### src/rtl/elevator_pkg.sv
// Shared types and constants for the elevator car controller slice.
package elevator_pkg;

   localparam int unsigned NUM_FLOORS = 7;

   typedef logic [2:0] floor_t;
   typedef logic [6:0] queue_t;

   typedef enum logic [1:0] {IDLE, DECIDE, MOVE, DOOR_OPEN} ctrl_state_t;

   // One-hot queue mask for a floor; the invalid floor 7 maps to no bit.
   function automatic queue_t floor_mask(floor_t f);
      floor_mask = '0;
      if (32'(f) < NUM_FLOORS) floor_mask = queue_t'(1) << f;
   endfunction

endpackage

### src/rtl/elevator_car_controller_if.sv
// Call front-end and actuator signals of one elevator car.
interface elevator_car_controller_if;
   import elevator_pkg::*;

   logic   call_valid;
   floor_t call_floor;
   logic   call_ready;
   logic   call_err;
   queue_t queue_status;
   floor_t current_floor;
   logic   up_ndown;
   logic   motor_up;
   logic   motor_down;
   logic   door_open;
   logic   arrived;

   modport master (
      output call_valid, call_floor,
      input  call_ready, call_err, queue_status, current_floor, up_ndown,
             motor_up, motor_down, door_open, arrived
   );

   modport slave (
      input  call_valid, call_floor,
      output call_ready, call_err, queue_status, current_floor, up_ndown,
             motor_up, motor_down, door_open, arrived
   );

endinterface

### src/rtl/elevator_direction_resolver.sv
// Combinational travel-direction choice: keep going while stops remain ahead.
module elevator_direction_resolver
   import elevator_pkg::*;
(
   input  queue_t queue_i,
   input  floor_t floor_i,
   input  logic   up_ndown_i,
   output logic   next_up_ndown_o,
   output logic   queue_empty_o
);

   logic any_above;
   logic any_below;

   always_comb begin
      any_above = 1'b0;
      any_below = 1'b0;
      for (int unsigned i = 0; i < NUM_FLOORS; i++) begin
         if (queue_i[i] && (i > 32'(floor_i))) any_above = 1'b1;
         if (queue_i[i] && (i < 32'(floor_i))) any_below = 1'b1;
      end
   end

   assign next_up_ndown_o = any_above && (up_ndown_i || !any_below);
   assign queue_empty_o   = (queue_i == '0);

endmodule

### src/rtl/elevator_car_controller.sv
// Elevator car sequencer: queues calls, moves one floor at a time, times the door.
module elevator_car_controller
   import elevator_pkg::*;
#(
   parameter int unsigned NUM_FLOORS    = 7,
   parameter int unsigned TRAVEL_CYCLES = 8,
   parameter int unsigned DOOR_CYCLES   = 16
) (
   input  logic                       clk,
   input  logic                       rst,
   elevator_car_controller_if.slave   bus
);

   localparam int unsigned CntMax = (TRAVEL_CYCLES > DOOR_CYCLES) ? TRAVEL_CYCLES : DOOR_CYCLES;
   localparam int unsigned CntW   = (CntMax > 2) ? $clog2(CntMax) : 1;
   localparam logic [CntW-1:0] TravelLoad = CntW'(TRAVEL_CYCLES - 1);
   localparam logic [CntW-1:0] DoorLoad   = CntW'(DOOR_CYCLES - 1);
   localparam floor_t TopFloor = floor_t'(NUM_FLOORS - 1);

   ctrl_state_t     state_q, state_d;
   queue_t          queue_q, queue_d;
   floor_t          floor_q, floor_d;
   logic            dir_q, dir_d;
   logic [CntW-1:0] cnt_q, cnt_d;
   logic            arrived_q, arrived_d;
   logic            call_err_q, call_err_d;
   logic            door_q;

   logic   res_up;
   logic   res_empty;
   logic   call_here;
   floor_t next_floor;

   elevator_direction_resolver u_resolver (
      .queue_i         (queue_q),
      .floor_i         (floor_q),
      .up_ndown_i      (dir_q),
      .next_up_ndown_o (res_up),
      .queue_empty_o   (res_empty)
   );

   always_ff @(posedge clk or posedge rst) begin
      if (rst) begin
         state_q    <= IDLE;
         queue_q    <= '0;
         floor_q    <= '0;
         dir_q      <= 1'b1;
         cnt_q      <= '0;
         arrived_q  <= 1'b0;
         call_err_q <= 1'b0;
         door_q     <= 1'b0;
      end else begin
         state_q    <= state_d;
         queue_q    <= queue_d;
         floor_q    <= floor_d;
         dir_q      <= dir_d;
         cnt_q      <= cnt_d;
         arrived_q  <= arrived_d;
         call_err_q <= call_err_d;
         door_q     <= (state_d == DOOR_OPEN);
      end
   end

   always_comb begin
      state_d    = state_q;
      queue_d    = queue_q;
      floor_d    = floor_q;
      dir_d      = dir_q;
      cnt_d      = cnt_q;
      arrived_d  = 1'b0;
      call_err_d = bus.call_valid && (bus.call_floor == floor_t'(7));
      call_here  = bus.call_valid && (bus.call_floor == floor_q);
      next_floor = dir_q ? floor_q + floor_t'(1) : floor_q - floor_t'(1);

      // A stopped car answers a call for its own floor with the door, not a queued stop.
      if (bus.call_valid && !(call_here && state_q != MOVE)) begin
         queue_d = queue_q | floor_mask(bus.call_floor);
      end

      unique case (state_q)
         IDLE: begin
            if (call_here) begin
               state_d = DOOR_OPEN;
               cnt_d   = DoorLoad;
            end else if (queue_q != '0) begin
               state_d = DECIDE;
            end
         end
         DECIDE: begin
            dir_d = res_up;
            if (call_here) begin
               state_d = DOOR_OPEN;
               cnt_d   = DoorLoad;
            end else if (res_empty) begin
               state_d = IDLE;
            end else begin
               state_d = MOVE;
               cnt_d   = TravelLoad;
            end
         end
         MOVE: begin
            if ((dir_q && floor_q == TopFloor) || (!dir_q && floor_q == '0)) begin
               state_d = DECIDE;
            end else if (cnt_q == '0) begin
               floor_d = next_floor;
               if ((queue_d & floor_mask(next_floor)) != '0) begin
                  queue_d   = queue_d & ~floor_mask(next_floor);
                  arrived_d = 1'b1;
                  cnt_d     = DoorLoad;
                  state_d   = DOOR_OPEN;
               end else begin
                  cnt_d = TravelLoad;
               end
            end else begin
               cnt_d = cnt_q - 1'b1;
            end
         end
         DOOR_OPEN: begin
            if (call_here) begin
               cnt_d = DoorLoad;
            end else if (cnt_q == '0) begin
               state_d = DECIDE;
            end else begin
               cnt_d = cnt_q - 1'b1;
            end
         end
         default: state_d = IDLE;
      endcase
   end

   always_comb begin
      bus.call_ready    = !rst;
      bus.call_err      = call_err_q;
      bus.queue_status  = queue_q;
      bus.current_floor = floor_q;
      bus.up_ndown      = dir_q;
      bus.motor_up      = (state_q == MOVE) && dir_q;
      bus.motor_down    = (state_q == MOVE) && !dir_q;
      bus.door_open     = door_q;
      bus.arrived       = arrived_q;
   end

endmodule

### src/flat_wrapper.sv
// flat-port wrapper written by rule: the top's interface ports become plain ports
module elevator_car_controller_flat import elevator_pkg::*;
#(
   parameter int unsigned NUM_FLOORS    = 7,
   parameter int unsigned TRAVEL_CYCLES = 8,
   parameter int unsigned DOOR_CYCLES   = 16
)
  (clk, rst, bus_call_valid, bus_call_floor, bus_call_ready, bus_call_err, bus_queue_status, bus_current_floor, bus_up_ndown, bus_motor_up, bus_motor_down, bus_door_open, bus_arrived);
  elevator_car_controller_if bus_i ();
  input  logic clk;
  input  logic rst;
  input wire logic [$bits(bus_i.call_valid)-1:0] bus_call_valid;
  input wire logic [$bits(bus_i.call_floor)-1:0] bus_call_floor;
  output wire logic [$bits(bus_i.call_ready)-1:0] bus_call_ready;
  output wire logic [$bits(bus_i.call_err)-1:0] bus_call_err;
  output wire logic [$bits(bus_i.queue_status)-1:0] bus_queue_status;
  output wire logic [$bits(bus_i.current_floor)-1:0] bus_current_floor;
  output wire logic [$bits(bus_i.up_ndown)-1:0] bus_up_ndown;
  output wire logic [$bits(bus_i.motor_up)-1:0] bus_motor_up;
  output wire logic [$bits(bus_i.motor_down)-1:0] bus_motor_down;
  output wire logic [$bits(bus_i.door_open)-1:0] bus_door_open;
  output wire logic [$bits(bus_i.arrived)-1:0] bus_arrived;
  assign bus_i.call_valid = bus_call_valid;
  assign bus_i.call_floor = bus_call_floor;
  assign bus_call_ready = bus_i.call_ready;
  assign bus_call_err = bus_i.call_err;
  assign bus_queue_status = bus_i.queue_status;
  assign bus_current_floor = bus_i.current_floor;
  assign bus_up_ndown = bus_i.up_ndown;
  assign bus_motor_up = bus_i.motor_up;
  assign bus_motor_down = bus_i.motor_down;
  assign bus_door_open = bus_i.door_open;
  assign bus_arrived = bus_i.arrived;
  elevator_car_controller #(.NUM_FLOORS(NUM_FLOORS), .TRAVEL_CYCLES(TRAVEL_CYCLES), .DOOR_CYCLES(DOOR_CYCLES)) u_core (.clk(clk), .rst(rst), .bus(bus_i));
endmodule
### config.mk
export PLATFORM = asap7
export DESIGN_NAME = elevator_car_controller_flat
export DESIGN_NICKNAME = d
export VERILOG_FILES = /design/src/rtl/elevator_pkg.sv /design/src/rtl/elevator_car_controller_if.sv /design/src/rtl/elevator_direction_resolver.sv /design/src/rtl/elevator_car_controller.sv /design/src/flat_wrapper.sv
export SDC_FILE = /design/constraint.sdc
export NUM_CORES = 1
export LEC_CHECK = 0
export BUFFER_PORTS_ARGS = -buffer_cell BUFx2_ASAP7_75t_R
export CORE_MARGIN = 3
export CORE_UTILIZATION = 45
export CORNER = TC
export CTS_BUF_LIST = BUFx4_ASAP7_75t_R
export DETAILED_ROUTE_END_ITERATION = 8
export GPL_ROUTABILITY_DRIVEN = 0
export PLACE_DENSITY = 0.69
export RECOVER_POWER = 25
export SLEW_MARGIN = 20
export SYNTH_ARGS = -nofsm -noshare
export SYNTH_HDL_FRONTEND = slang
export SYNTH_SLANG_ARGS = --single-unit
### constraint.sdc
# times in ps, capacitances in fF
create_clock -name clk -period 675 [get_ports clk]
set_input_delay 33.75 -clock clk [delete_from_list [all_inputs] [get_ports clk]]
set_output_delay 33.75 -clock clk [all_outputs]
set_load 0.5 [all_outputs]
==> results.cfg, run 1 <==
[power]
clkPwrFrac = 0.135
pwr-share-comb = 0.482
total_power_mw = 0.150
p_seq_frac = 0.383
ir_drop_v = 0.00131
power.density_nw_per_um2 = 5760
leakage_nw = 20.9
swShare = 0.432
power.switching_mw = 0.0647
internal_power_mw = 0.0851

[final_layout]
utilization = 0.544
final_nets = 226
final_area_um2 = 26.0
synthToLayoutAreaGrowth_pct = 14.0
drive_gt1_frac = 0.288
diodes = 0

[clock_tree]
holdBufCountCts = 0
postCtsSetupBuffers = 0
clk_pin_slew_ps = 24
clock_latency_ps = 53
clockBufferDepth = 2
htreeDepth = 1
cts_sinks = 20
numCtsBuffers = 3
cts_resized = 0
cts_tree = built
clockRootBuffer = BUFx4

[timing]
setup_violations = 0
max_freq_mhz = 2740
skew_ps = 2.74
setup_ws_ps = 310
finalMaxSlewViolations = 0
period_share = 0.541
finalHoldViolCount = 0
min_period_ps = 365
rsz0062_at_grt = no
worstMarginPinSlew_ps = 103
setup-tns-final_ps = 0
slew_headroom = 0.678

[floorplanning]
die_height_um = 13.1
io_pins = 23
fp.dieW_um = 13.1
rows = 25
die-area_um2 = 172
core-area_um2 = 47.7
start_util = 0.478

[yosys]
synth.top_cell.area_share = 0.332
yosys-top-cells-count = 26 x INVx1, 22 x AO21x1, 20 x DFFASRHQNx1
synth-async-reset-ratio = 1.00
synth.most_common_cell = INVx1
synth_top_area_cell = DFFASRHQNx1
syn_inst = 184
synth_area_per_cell_um2 = 0.124
syn_area_um2 = 22.8
yosys_most_used_dff = DFFASRHQNx1
ys_top_cells_by_area = DFFASRHQNx1 33%, AO21x1 8.4%, OA21x2 7.2%
ys_warn_count = 1
ys_ff_latch = 20
yosysSeqAreaShare = 0.332
yosysUniqueCellTypes = 30

[place]
dpl_worst_slack_ps = 311
io_buffers = 22
postPlaceCellArea_um2 = 25.6
dp_hpwl_um = 368

[route]
drt-m2-wl_um = 189
wl_per_cell_um = 1.73
wl_um = 466
firstDrtPassIters = 2
drt_iter0_drc = 62
viasPerCell = 6.41
vias = 1723
routed-wl-m3_um = 202
dr.max_layer_used = M5
drc = 0
wl_m4_um = 57
final_antenna_net_count = 0

[grt]
grt_pass1_wl_um = 743
grt_use_total = 0.0322
grt_max_degree = 22
grt_pass1_vias = 1512
grt_overflow_total = 0

[critical_path]
endpoint = u_core.bus.queue_status[5]
worstRegToRegCells = 7
critPathCaptureType = flip-flop
worstReg2RegStart = u_core.bus.current_floor[1]
worstSetupStartpoint = u_core.bus.current_floor[1]
reg2reg_slack_ps = 310
required_ps = 715
worst-endpoint-arrival_ps = 405
path_max_fanout = 12
start_kind = flip-flop
path_class = reg -> reg
r2r_end = u_core.bus.queue_status[5]

[run]
drv_cap = 0

[run_status]
status = complete, no violations

[worst_hold_path]
hp-class = in -> reg
==> cells in the final DEF, fill, tap and decap left out, drive strengths merged, types with 3 or more instances in the layout <==
master	count
INV	29
AND3	6
AOI21	5
XNOR2	5
AOI211	3
NAND2	15
OA211	3
OR4	5
NOR2	3
BUF	26
DFFASRHQN	20
AO21	24
XOR2	4
OR2	4
OA21	16
OR3	17
AND4	8
TIEHI	20
==> registers in the layout (all words and copies together) (netlist names) <==
name and cells:
u_core.bus.queue_status 7, u_core.cnt_q 4, u_core.bus.current_floor 3, u_core.state_q 2, u_core.bus.arrived 1, u_core.bus.call_err 1
u_core.bus.door_open 1, u_core.bus.up_ndown 1
==> per-stage QoR <==
step / std cells / hold slack, ps
5_1_grt: 269 / 1.88
3_5_place_dp: 265 / 63.1
3_3_place_gp: 265 / 63.2
6_report: 269 / 2.25
4_1_cts: 269 / 1.64
2_1_floorplan: 203 / 36.3
==> worst min-delay path by stage <==
stage                                  from                   to  slack [ps]  depth (start not counted)
final                        bus_call_valid  u_core.bus.call_err           2                          2
after global routing         bus_call_valid  u_core.bus.call_err           2                          2
after CTS                    bus_call_valid  u_core.bus.call_err           2                          2
after detailed placement     bus_call_valid  u_core.bus.call_err          63                          2
after global placement       bus_call_valid  u_core.bus.call_err          63                          2
after floorplan           bus_call_floor[1]  u_core.bus.call_err          36                          1
==> cells by family (layout without fill, tap and decap cells) <==
| family | after synthesis | after routing | synth area share |
|---|---|---|---|
| DFF | 20 | 20 | 0.332 |
| xor gates and xnor gates | 9 | 9 | 0.0652 |
| and+or+nand+nor | 60 | 60 | 0.243 |
| buffers and inverters | 39 | 55 | 0.105 |
| AOI/OAI and AO/OA | 55 | 55 | 0.252 |
| other | 1 | 20 | 0.00192 |
==> cell type report <==
| type | count | area, um^2 |
|---|---|---|
| Clock buffer | 3 | 0.306 |
| Clock inverter | 1 | 0.0583 |
| Fill cell | 287 | 21.8 |
| Inverter | 28 | 1.27 |
| Multi-Input combinational cell | 124 | 12.8 |
| Sequential cell | 20 | 7.58 |
| Tap cell | 50 | 1.46 |
| Tie cell | 20 | 0.875 |
| Timing Repair Buffer | 23 | 1.68 |
==> critical path, stage by stage (launching register included) <==
cell	delay [ps]
DFFASRHQNx1	103
XOR2x1	35
AND4x2	58
AO21x2	32
AO21x1	20
AND4x2	41
AND3x1	34
OA21x2	26
==> power groups by stage <==
| stage | registers, mW | clock network (mW) | logic, mW |
|---|---|---|---|
| floorplan | 0.0500 | 0 | 0.0720 |
| global placement | 0.0583 | 0 | 0.0728 |
| detailed placement | 0.0583 | 0 | 0.0727 |
| CTS | 0.0573 | 0.0206 | 0.0731 |
| global route | 0.0583 | 0.0215 | 0.0771 |
| finish | 0.0574 | 0.0203 | 0.0722 |
==> routing by layer <==
metal	global-route usage	vias to the layer above
M1	-	671
M4	0.0191	19
M2	0.0704	939
M5	0.0114	0
M6	0	0
M7	0	-
M3	0.0567	94
Power figures use the tool's default switching activity.
==> run 2, diff against run 1 <==
--- a/config.mk
+++ b/config.mk
@@ -12,7 +12,7 @@
 export CTS_BUF_LIST = BUFx4_ASAP7_75t_R
 export DETAILED_ROUTE_END_ITERATION = 8
 export GPL_ROUTABILITY_DRIVEN = 0
-export PLACE_DENSITY = 0.69
+export PLACE_DENSITY = 0.72
 export RECOVER_POWER = 25
 export SLEW_MARGIN = 20
 export SYNTH_ARGS = -nofsm -noshare
==> constraint.sdc (replaced) <==
# times in ps, capacitances in fF
create_clock -name clk -period 290 [get_ports clk]
set_input_delay 14.5 -clock clk [delete_from_list [all_inputs] [get_ports clk]]
set_output_delay 14.5 -clock clk [all_outputs]
set_load 0.5 [all_outputs]
==> run 2 against run 1 <==
  * The flow now finishes with violations (negative setup slack)
  * Worst setup slack got worse by 320 ps
  * Non-clock buffer count increased by 48
  * Flip-flop and latch count unchanged
  * Utilization increased by 9.2 points
  * Via count increased by 9.9%
  * Hold slack got worse by 0.87 ps
  * Largest power group unchanged
==> results.cfg, run 2 (synthesis results as in run 1) <==
[run_status]
status = finished with violations
violations = negative setup slack

[critical_path]
path_max_fanout = 8
slowest_stage = DFFASRHQNx1
reg2reg_slack_ps = -12
worst-endpoint-arrival_ps = 340
worstReg2RegStart = u_core.bus.current_floor[1]
r2r_end = u_core.bus.queue_status[1]
crit_path_max_incr_delay_ps = 67
start_kind = flip-flop
worstRegToRegCells = 7
path_class = reg -> reg
required_ps = 328
critPathCaptureType = flip-flop
path_cells = XOR2x1, AND4x2, AO21x1, AO21x1, AND4x2, AND3x1, OA21x2

[clock_tree]
htreeDepth = 1
cts_sinks = 20
clock_latency_ps = 53
cts_tree = built
clockRootBuffer = BUFx4
clockBufferDepth = 2
clk_pin_slew_ps = 25
numCtsBuffers = 3

[floorplanning]
die-area_um2 = 172
io_pins = 23
rows = 25
core-area_um2 = 47.7
die_height_um = 13.1
fp.dieW_um = 13.1
start_util = 0.478

[route]
dr.max_layer_used = M5
drt_iter0_drc = 42
drc = 0
viasPerCell = 5.97
drt-m2-wl_um = 203
wl_m4_um = 64
wl_per_cell_um = 1.69
routed-wl-m3_um = 254
final_antenna_net_count = 0
vias = 1894
firstDrtPassIters = 4
wl_um = 537

[final_layout]
layout_commonest_cell = BUFx3
largest_register_ff_count = 7
multiInputGateArea_um2 = 12.8
diodes = 0
ff_latch_area_um2 = 7.58
final_area_um2 = 30.4
final_nets = 274
synthToLayoutAreaGrowth_pct = 33.2
final_cell_mix = 40 x BUFx3, 27 x BUFx2, 26 x INVx1
n_fill_cell = 307
drive_gt1_frac = 0.416

[timing]
setup_violations = 12
finalMaxSlewViolations = 0
max_freq_mhz = 3310
skew_ps = 3.20
finalHoldViolCount = 0
worstMarginPinSlew_ps = 81.3
setup-tns-final_ps = -94.6
rsz0062_at_grt = yes
min_period_ps = 302
slew_headroom = 0.746
setup_ws_ps = -11.8
period_share = 1.04

[place]
io_buffers = 22
postPlaceCellArea_um2 = 29.3
dp_hpwl_um = 440

[worst_hold_path]
worstHoldPathCells = 3
hp-class = in -> reg
holdPathEnd = u_core.bus.call_err
worstHoldStart = bus_call_floor[1]

[grt]
grt_max_degree = 14
grt_pass1_vias = 1769
grt_use_total = 0.0378
grt_overflow_total = 0
grt_pass1_wl_um = 858

[power]
leakage_nw = 29.2
total_power_mw = 0.406
ir_drop_v = 0.00270
power.density_nw_per_um2 = 13400

[run]
drv_cap = 0
-- run 2: what timing repair did --
| action | 4_1_cts | 5_1_grt |
|---|---|---|
| pin swaps | 10 | 3 |
| resized for setup | 2 | 0 |
| cloned | 0 | 0 |
| hold endpoints to repair | 8 | 0 |
| setup endpoints to repair | 12 | 13 |
| setup buffers | 2 | 2 |
| hold buffers | 3 | 0 |
-- run 2: power breakdown --
part           internal [mW]  total, mW  switching, mW
registers             0.0985      0.114         0.0152
clock network         0.0197     0.0470         0.0273
logic                  0.125      0.245          0.120
-- run 2: critical path: cells and delay by family, from the launching register on --
kind | cells | cell delay, ps
compound gates | 3 | 71
xor+xnor | 1 | 25
flops | 1 | 67
simple gates | 3 | 123
-- run 2: cell type report --
class,count,area share
multi-input cells,124,0.421
flip-flops and latches,20,0.250
repair buffers,71,0.199
well taps,50,0.0480
inverters,28,0.0418
tie cells,20,0.0288
clock buffers,3,0.0101
clock inverters,1,0.00192
-- run 2: worst max-delay path by stage --
stage | cells past startpoint | from | endpoint | slack, ps
detailed placement | 7 | u_core.bus.current_floor[1] | u_core.bus.queue_status[5] | -12
floorplan | 9 | u_core.bus.current_floor[2] | u_core.bus.queue_status[3] | -23
CTS | 7 | u_core.bus.current_floor[2] | u_core.bus.queue_status[1] | -10
global route | 7 | u_core.bus.current_floor[0] | u_core.bus.queue_status[1] | -17
finish | 7 | u_core.bus.current_floor[1] | u_core.bus.queue_status[1] | -12
global placement | 7 | u_core.bus.current_floor[1] | u_core.bus.queue_status[1] | -10
-- run 2: routing by layer --
metal  GRT usage  vias to the layer above
M1             -                      765
M2        0.0870                     1001
M3        0.0734                      113
M4       0.00854                       15
M5        0.0133                        0
M6             0                        0
M7             0                        -
-- run 2: through the flow --
stage,utilization,hold slack (ps),std cells,worst slack (ps)
6_report,0.636,1.38,317,-11.8
5_1_grt,0.636,0.251,317,-17.4
2_1_floorplan,-,17.0,203,-22.9
3_5_place_dp,0.615,36.8,306,-12.5
3_3_place_gp,0.615,35.9,306,-9.68
4_1_cts,0.633,0.975,315,-10.1
==> run 3, diff against run 2 <==
--- a/config.mk
+++ b/config.mk
@@ -7,12 +7,12 @@
 export LEC_CHECK = 0
 export BUFFER_PORTS_ARGS = -buffer_cell BUFx2_ASAP7_75t_R
 export CORE_MARGIN = 3
-export CORE_UTILIZATION = 45
+export CORE_UTILIZATION = 54
 export CORNER = TC
 export CTS_BUF_LIST = BUFx4_ASAP7_75t_R
 export DETAILED_ROUTE_END_ITERATION = 8
 export GPL_ROUTABILITY_DRIVEN = 0
-export PLACE_DENSITY = 0.72
+export PLACE_DENSITY = 0.83
 export RECOVER_POWER = 25
 export SLEW_MARGIN = 20
 export SYNTH_ARGS = -nofsm -noshare
==> run 3 against run 2 <==
  * The flow still finishes with violations (negative setup slack)
  * Global-route usage increased by 0.59 points
  * Largest power group unchanged
  * Via count up 7.6%
  * Non-clock buffer count is 4 higher
==> results.cfg, run 3 (synthesis results as in run 1) <==
[place]
io_buffers = 22
dpl_worst_slack_ps = -11.8
dp_hpwl_um = 432

[clock_tree]
cts_sinks = 20
clockRootBuffer = BUFx4
numCtsBuffers = 3
clock_latency_ps = 52
cts_tree = built
clk_pin_slew_ps = 21
clockBufferDepth = 2
htreeDepth = 1

[run_status]
violations = negative setup slack
status = finished with violations

[route]
wl_per_cell_um = 1.80
final_antenna_net_count = 0
wl_m4_um = 88
drc = 0
drt-m2-wl_um = 175
vias = 2038
firstDrtPassIters = 3
wl_um = 570
dr.max_layer_used = M5
viasPerCell = 6.43
drt_iter0_drc = 19
routed-wl-m3_um = 290

[floorplanning]
start_util = 0.571
rows = 23
fp.dieW_um = 12.5
io_pins = 23
die_height_um = 12.5
core-area_um2 = 39.9
die-area_um2 = 156

[grt]
grt_overflow_total = 0
grt_pass1_vias = 1813
grt_max_degree = 22
grt_use_total = 0.0437
grt_pass1_wl_um = 878

[critical_path]
worstSetupStartpoint = u_core.bus.current_floor[1]
cp_num_buf_inv = 0
required_ps = 327
slowest_stage = DFFASRHQNx1
path_cells = XOR2x1, AND4x2, AO21x2, AO21x1, AND4x2, AO21x1, OA21x2
worstRegToRegCells = 7
path_class = reg -> reg
worst-endpoint-arrival_ps = 345
worstReg2RegStart = u_core.bus.current_floor[1]
r2r_end = u_core.bus.queue_status[0]
path_max_fanout = 5
start_kind = flip-flop
reg2reg_slack_ps = -18
crit_family = compound AO/OA/AOI/OAI gates
critPathCaptureType = flip-flop
crit_path_max_incr_delay_ps = 70

[timing]
slew_headroom = 0.709
rsz0062_at_grt = yes
max_freq_mhz = 3250
worstMarginPinSlew_ps = 93.1
setup_violations = 13
worst_hold_slack_ps = 9.40
min_period_ps = 308
skew_ps = 3.00
setup_ws_ps = -17.8
period_share = 1.06
finalMaxSlewViolations = 0
finalHoldViolCount = 0

[power]
total_power_mw = 0.414
leakage_nw = 30.9
power.density_nw_per_um2 = 13400
ir_drop_v = 0.00368

[final_layout]
diodes = 0
largest_register_ff_count = 7
utilization = 0.776
final_cell_mix = 44 x BUFx3, 26 x BUFx2, 25 x INVx1
layout_commonest_cell = BUFx3
synthToLayoutAreaGrowth_pct = 35.9
final_nets = 279
drive_gt1_frac = 0.439

[worst_hold_path]
worstHoldPathCells = 3
holdPathEnd = u_core.bus.call_err
worstHoldStart = bus_call_floor[2]
hp-class = in -> reg

[run]
drv_cap = 0
run 3: repair_timing:
action                                  in CTS  in global routing
cloned                                       1                  0
endpoints found under the setup margin      12                 13
hold buffers                                 3                  0
pin swaps                                    6                  3
setup buffers                                5                  4
gates resized for setup                      3                  5
endpoints found under the hold margin       21                  0
run 3: stage by stage:
| stage | instance area [um^2] | instances | TNS (ps) |
|---|---|---|---|
| floorplan | 23.7 | 203 | -161 |
| global placement | 29.1 | 301 | -47.1 |
| detailed placement | 29.1 | 301 | -68.6 |
| CTS | 30.4 | 313 | -49.9 |
| global route | 31.0 | 317 | -240 |
| finish | 31.0 | 317 | -171 |
run 3: report_power, final:
part	switching [mW]	total [mW]	internal, mW
clock network	0.0234	0.0423	0.0189
logic	0.130	0.258	0.128
registers	0.0152	0.114	0.0986
total	0.169	0.414	0.245
run 3: how the worst max path moves through the flow:
stage / endpoint / slack [ps] / cells after the start
after floorplan: u_core.bus.queue_status[3] / -23 / 9
after global placement: u_core.bus.queue_status[5] / -8 / 7
after detailed placement: u_core.bus.queue_status[3] / -12 / 7
after CTS: u_core.bus.queue_status[0] / -9 / 7
after global routing: u_core.bus.queue_status[0] / -23 / 7
final: u_core.bus.queue_status[0] / -18 / 7
run 3: layer usage:
| metal | global-route usage | up-vias |
|---|---|---|
| M5 | 0.00927 | 0 |
| M4 | 0.0208 | 16 |
| M3 | 0.0920 | 153 |
| M7 | 0 | - |
| M6 | 0 | 0 |
| M1 | - | 777 |
| M2 | 0.0885 | 1092 |
run 3: worst reg2reg max path: cells and delay by family, from the launching register on:
kind / cells / stage delay [ps]
flip-flops: 1 / 70
XOR/XNOR: 1 / 31
AND/OR/NAND/NOR: 2 / 86
AO/OA/AOI/OAI: 4 / 107
run 3: area by class of cell:
cell class	count	area, um^2
clock buffers	3	0.306
fillers	211	8.92
inverters	28	1.28
multi-input cells	125	13.1
flip-flops and latches	20	7.58
well taps	46	1.34
tie cells	20	0.875
repair buffers	75	6.47
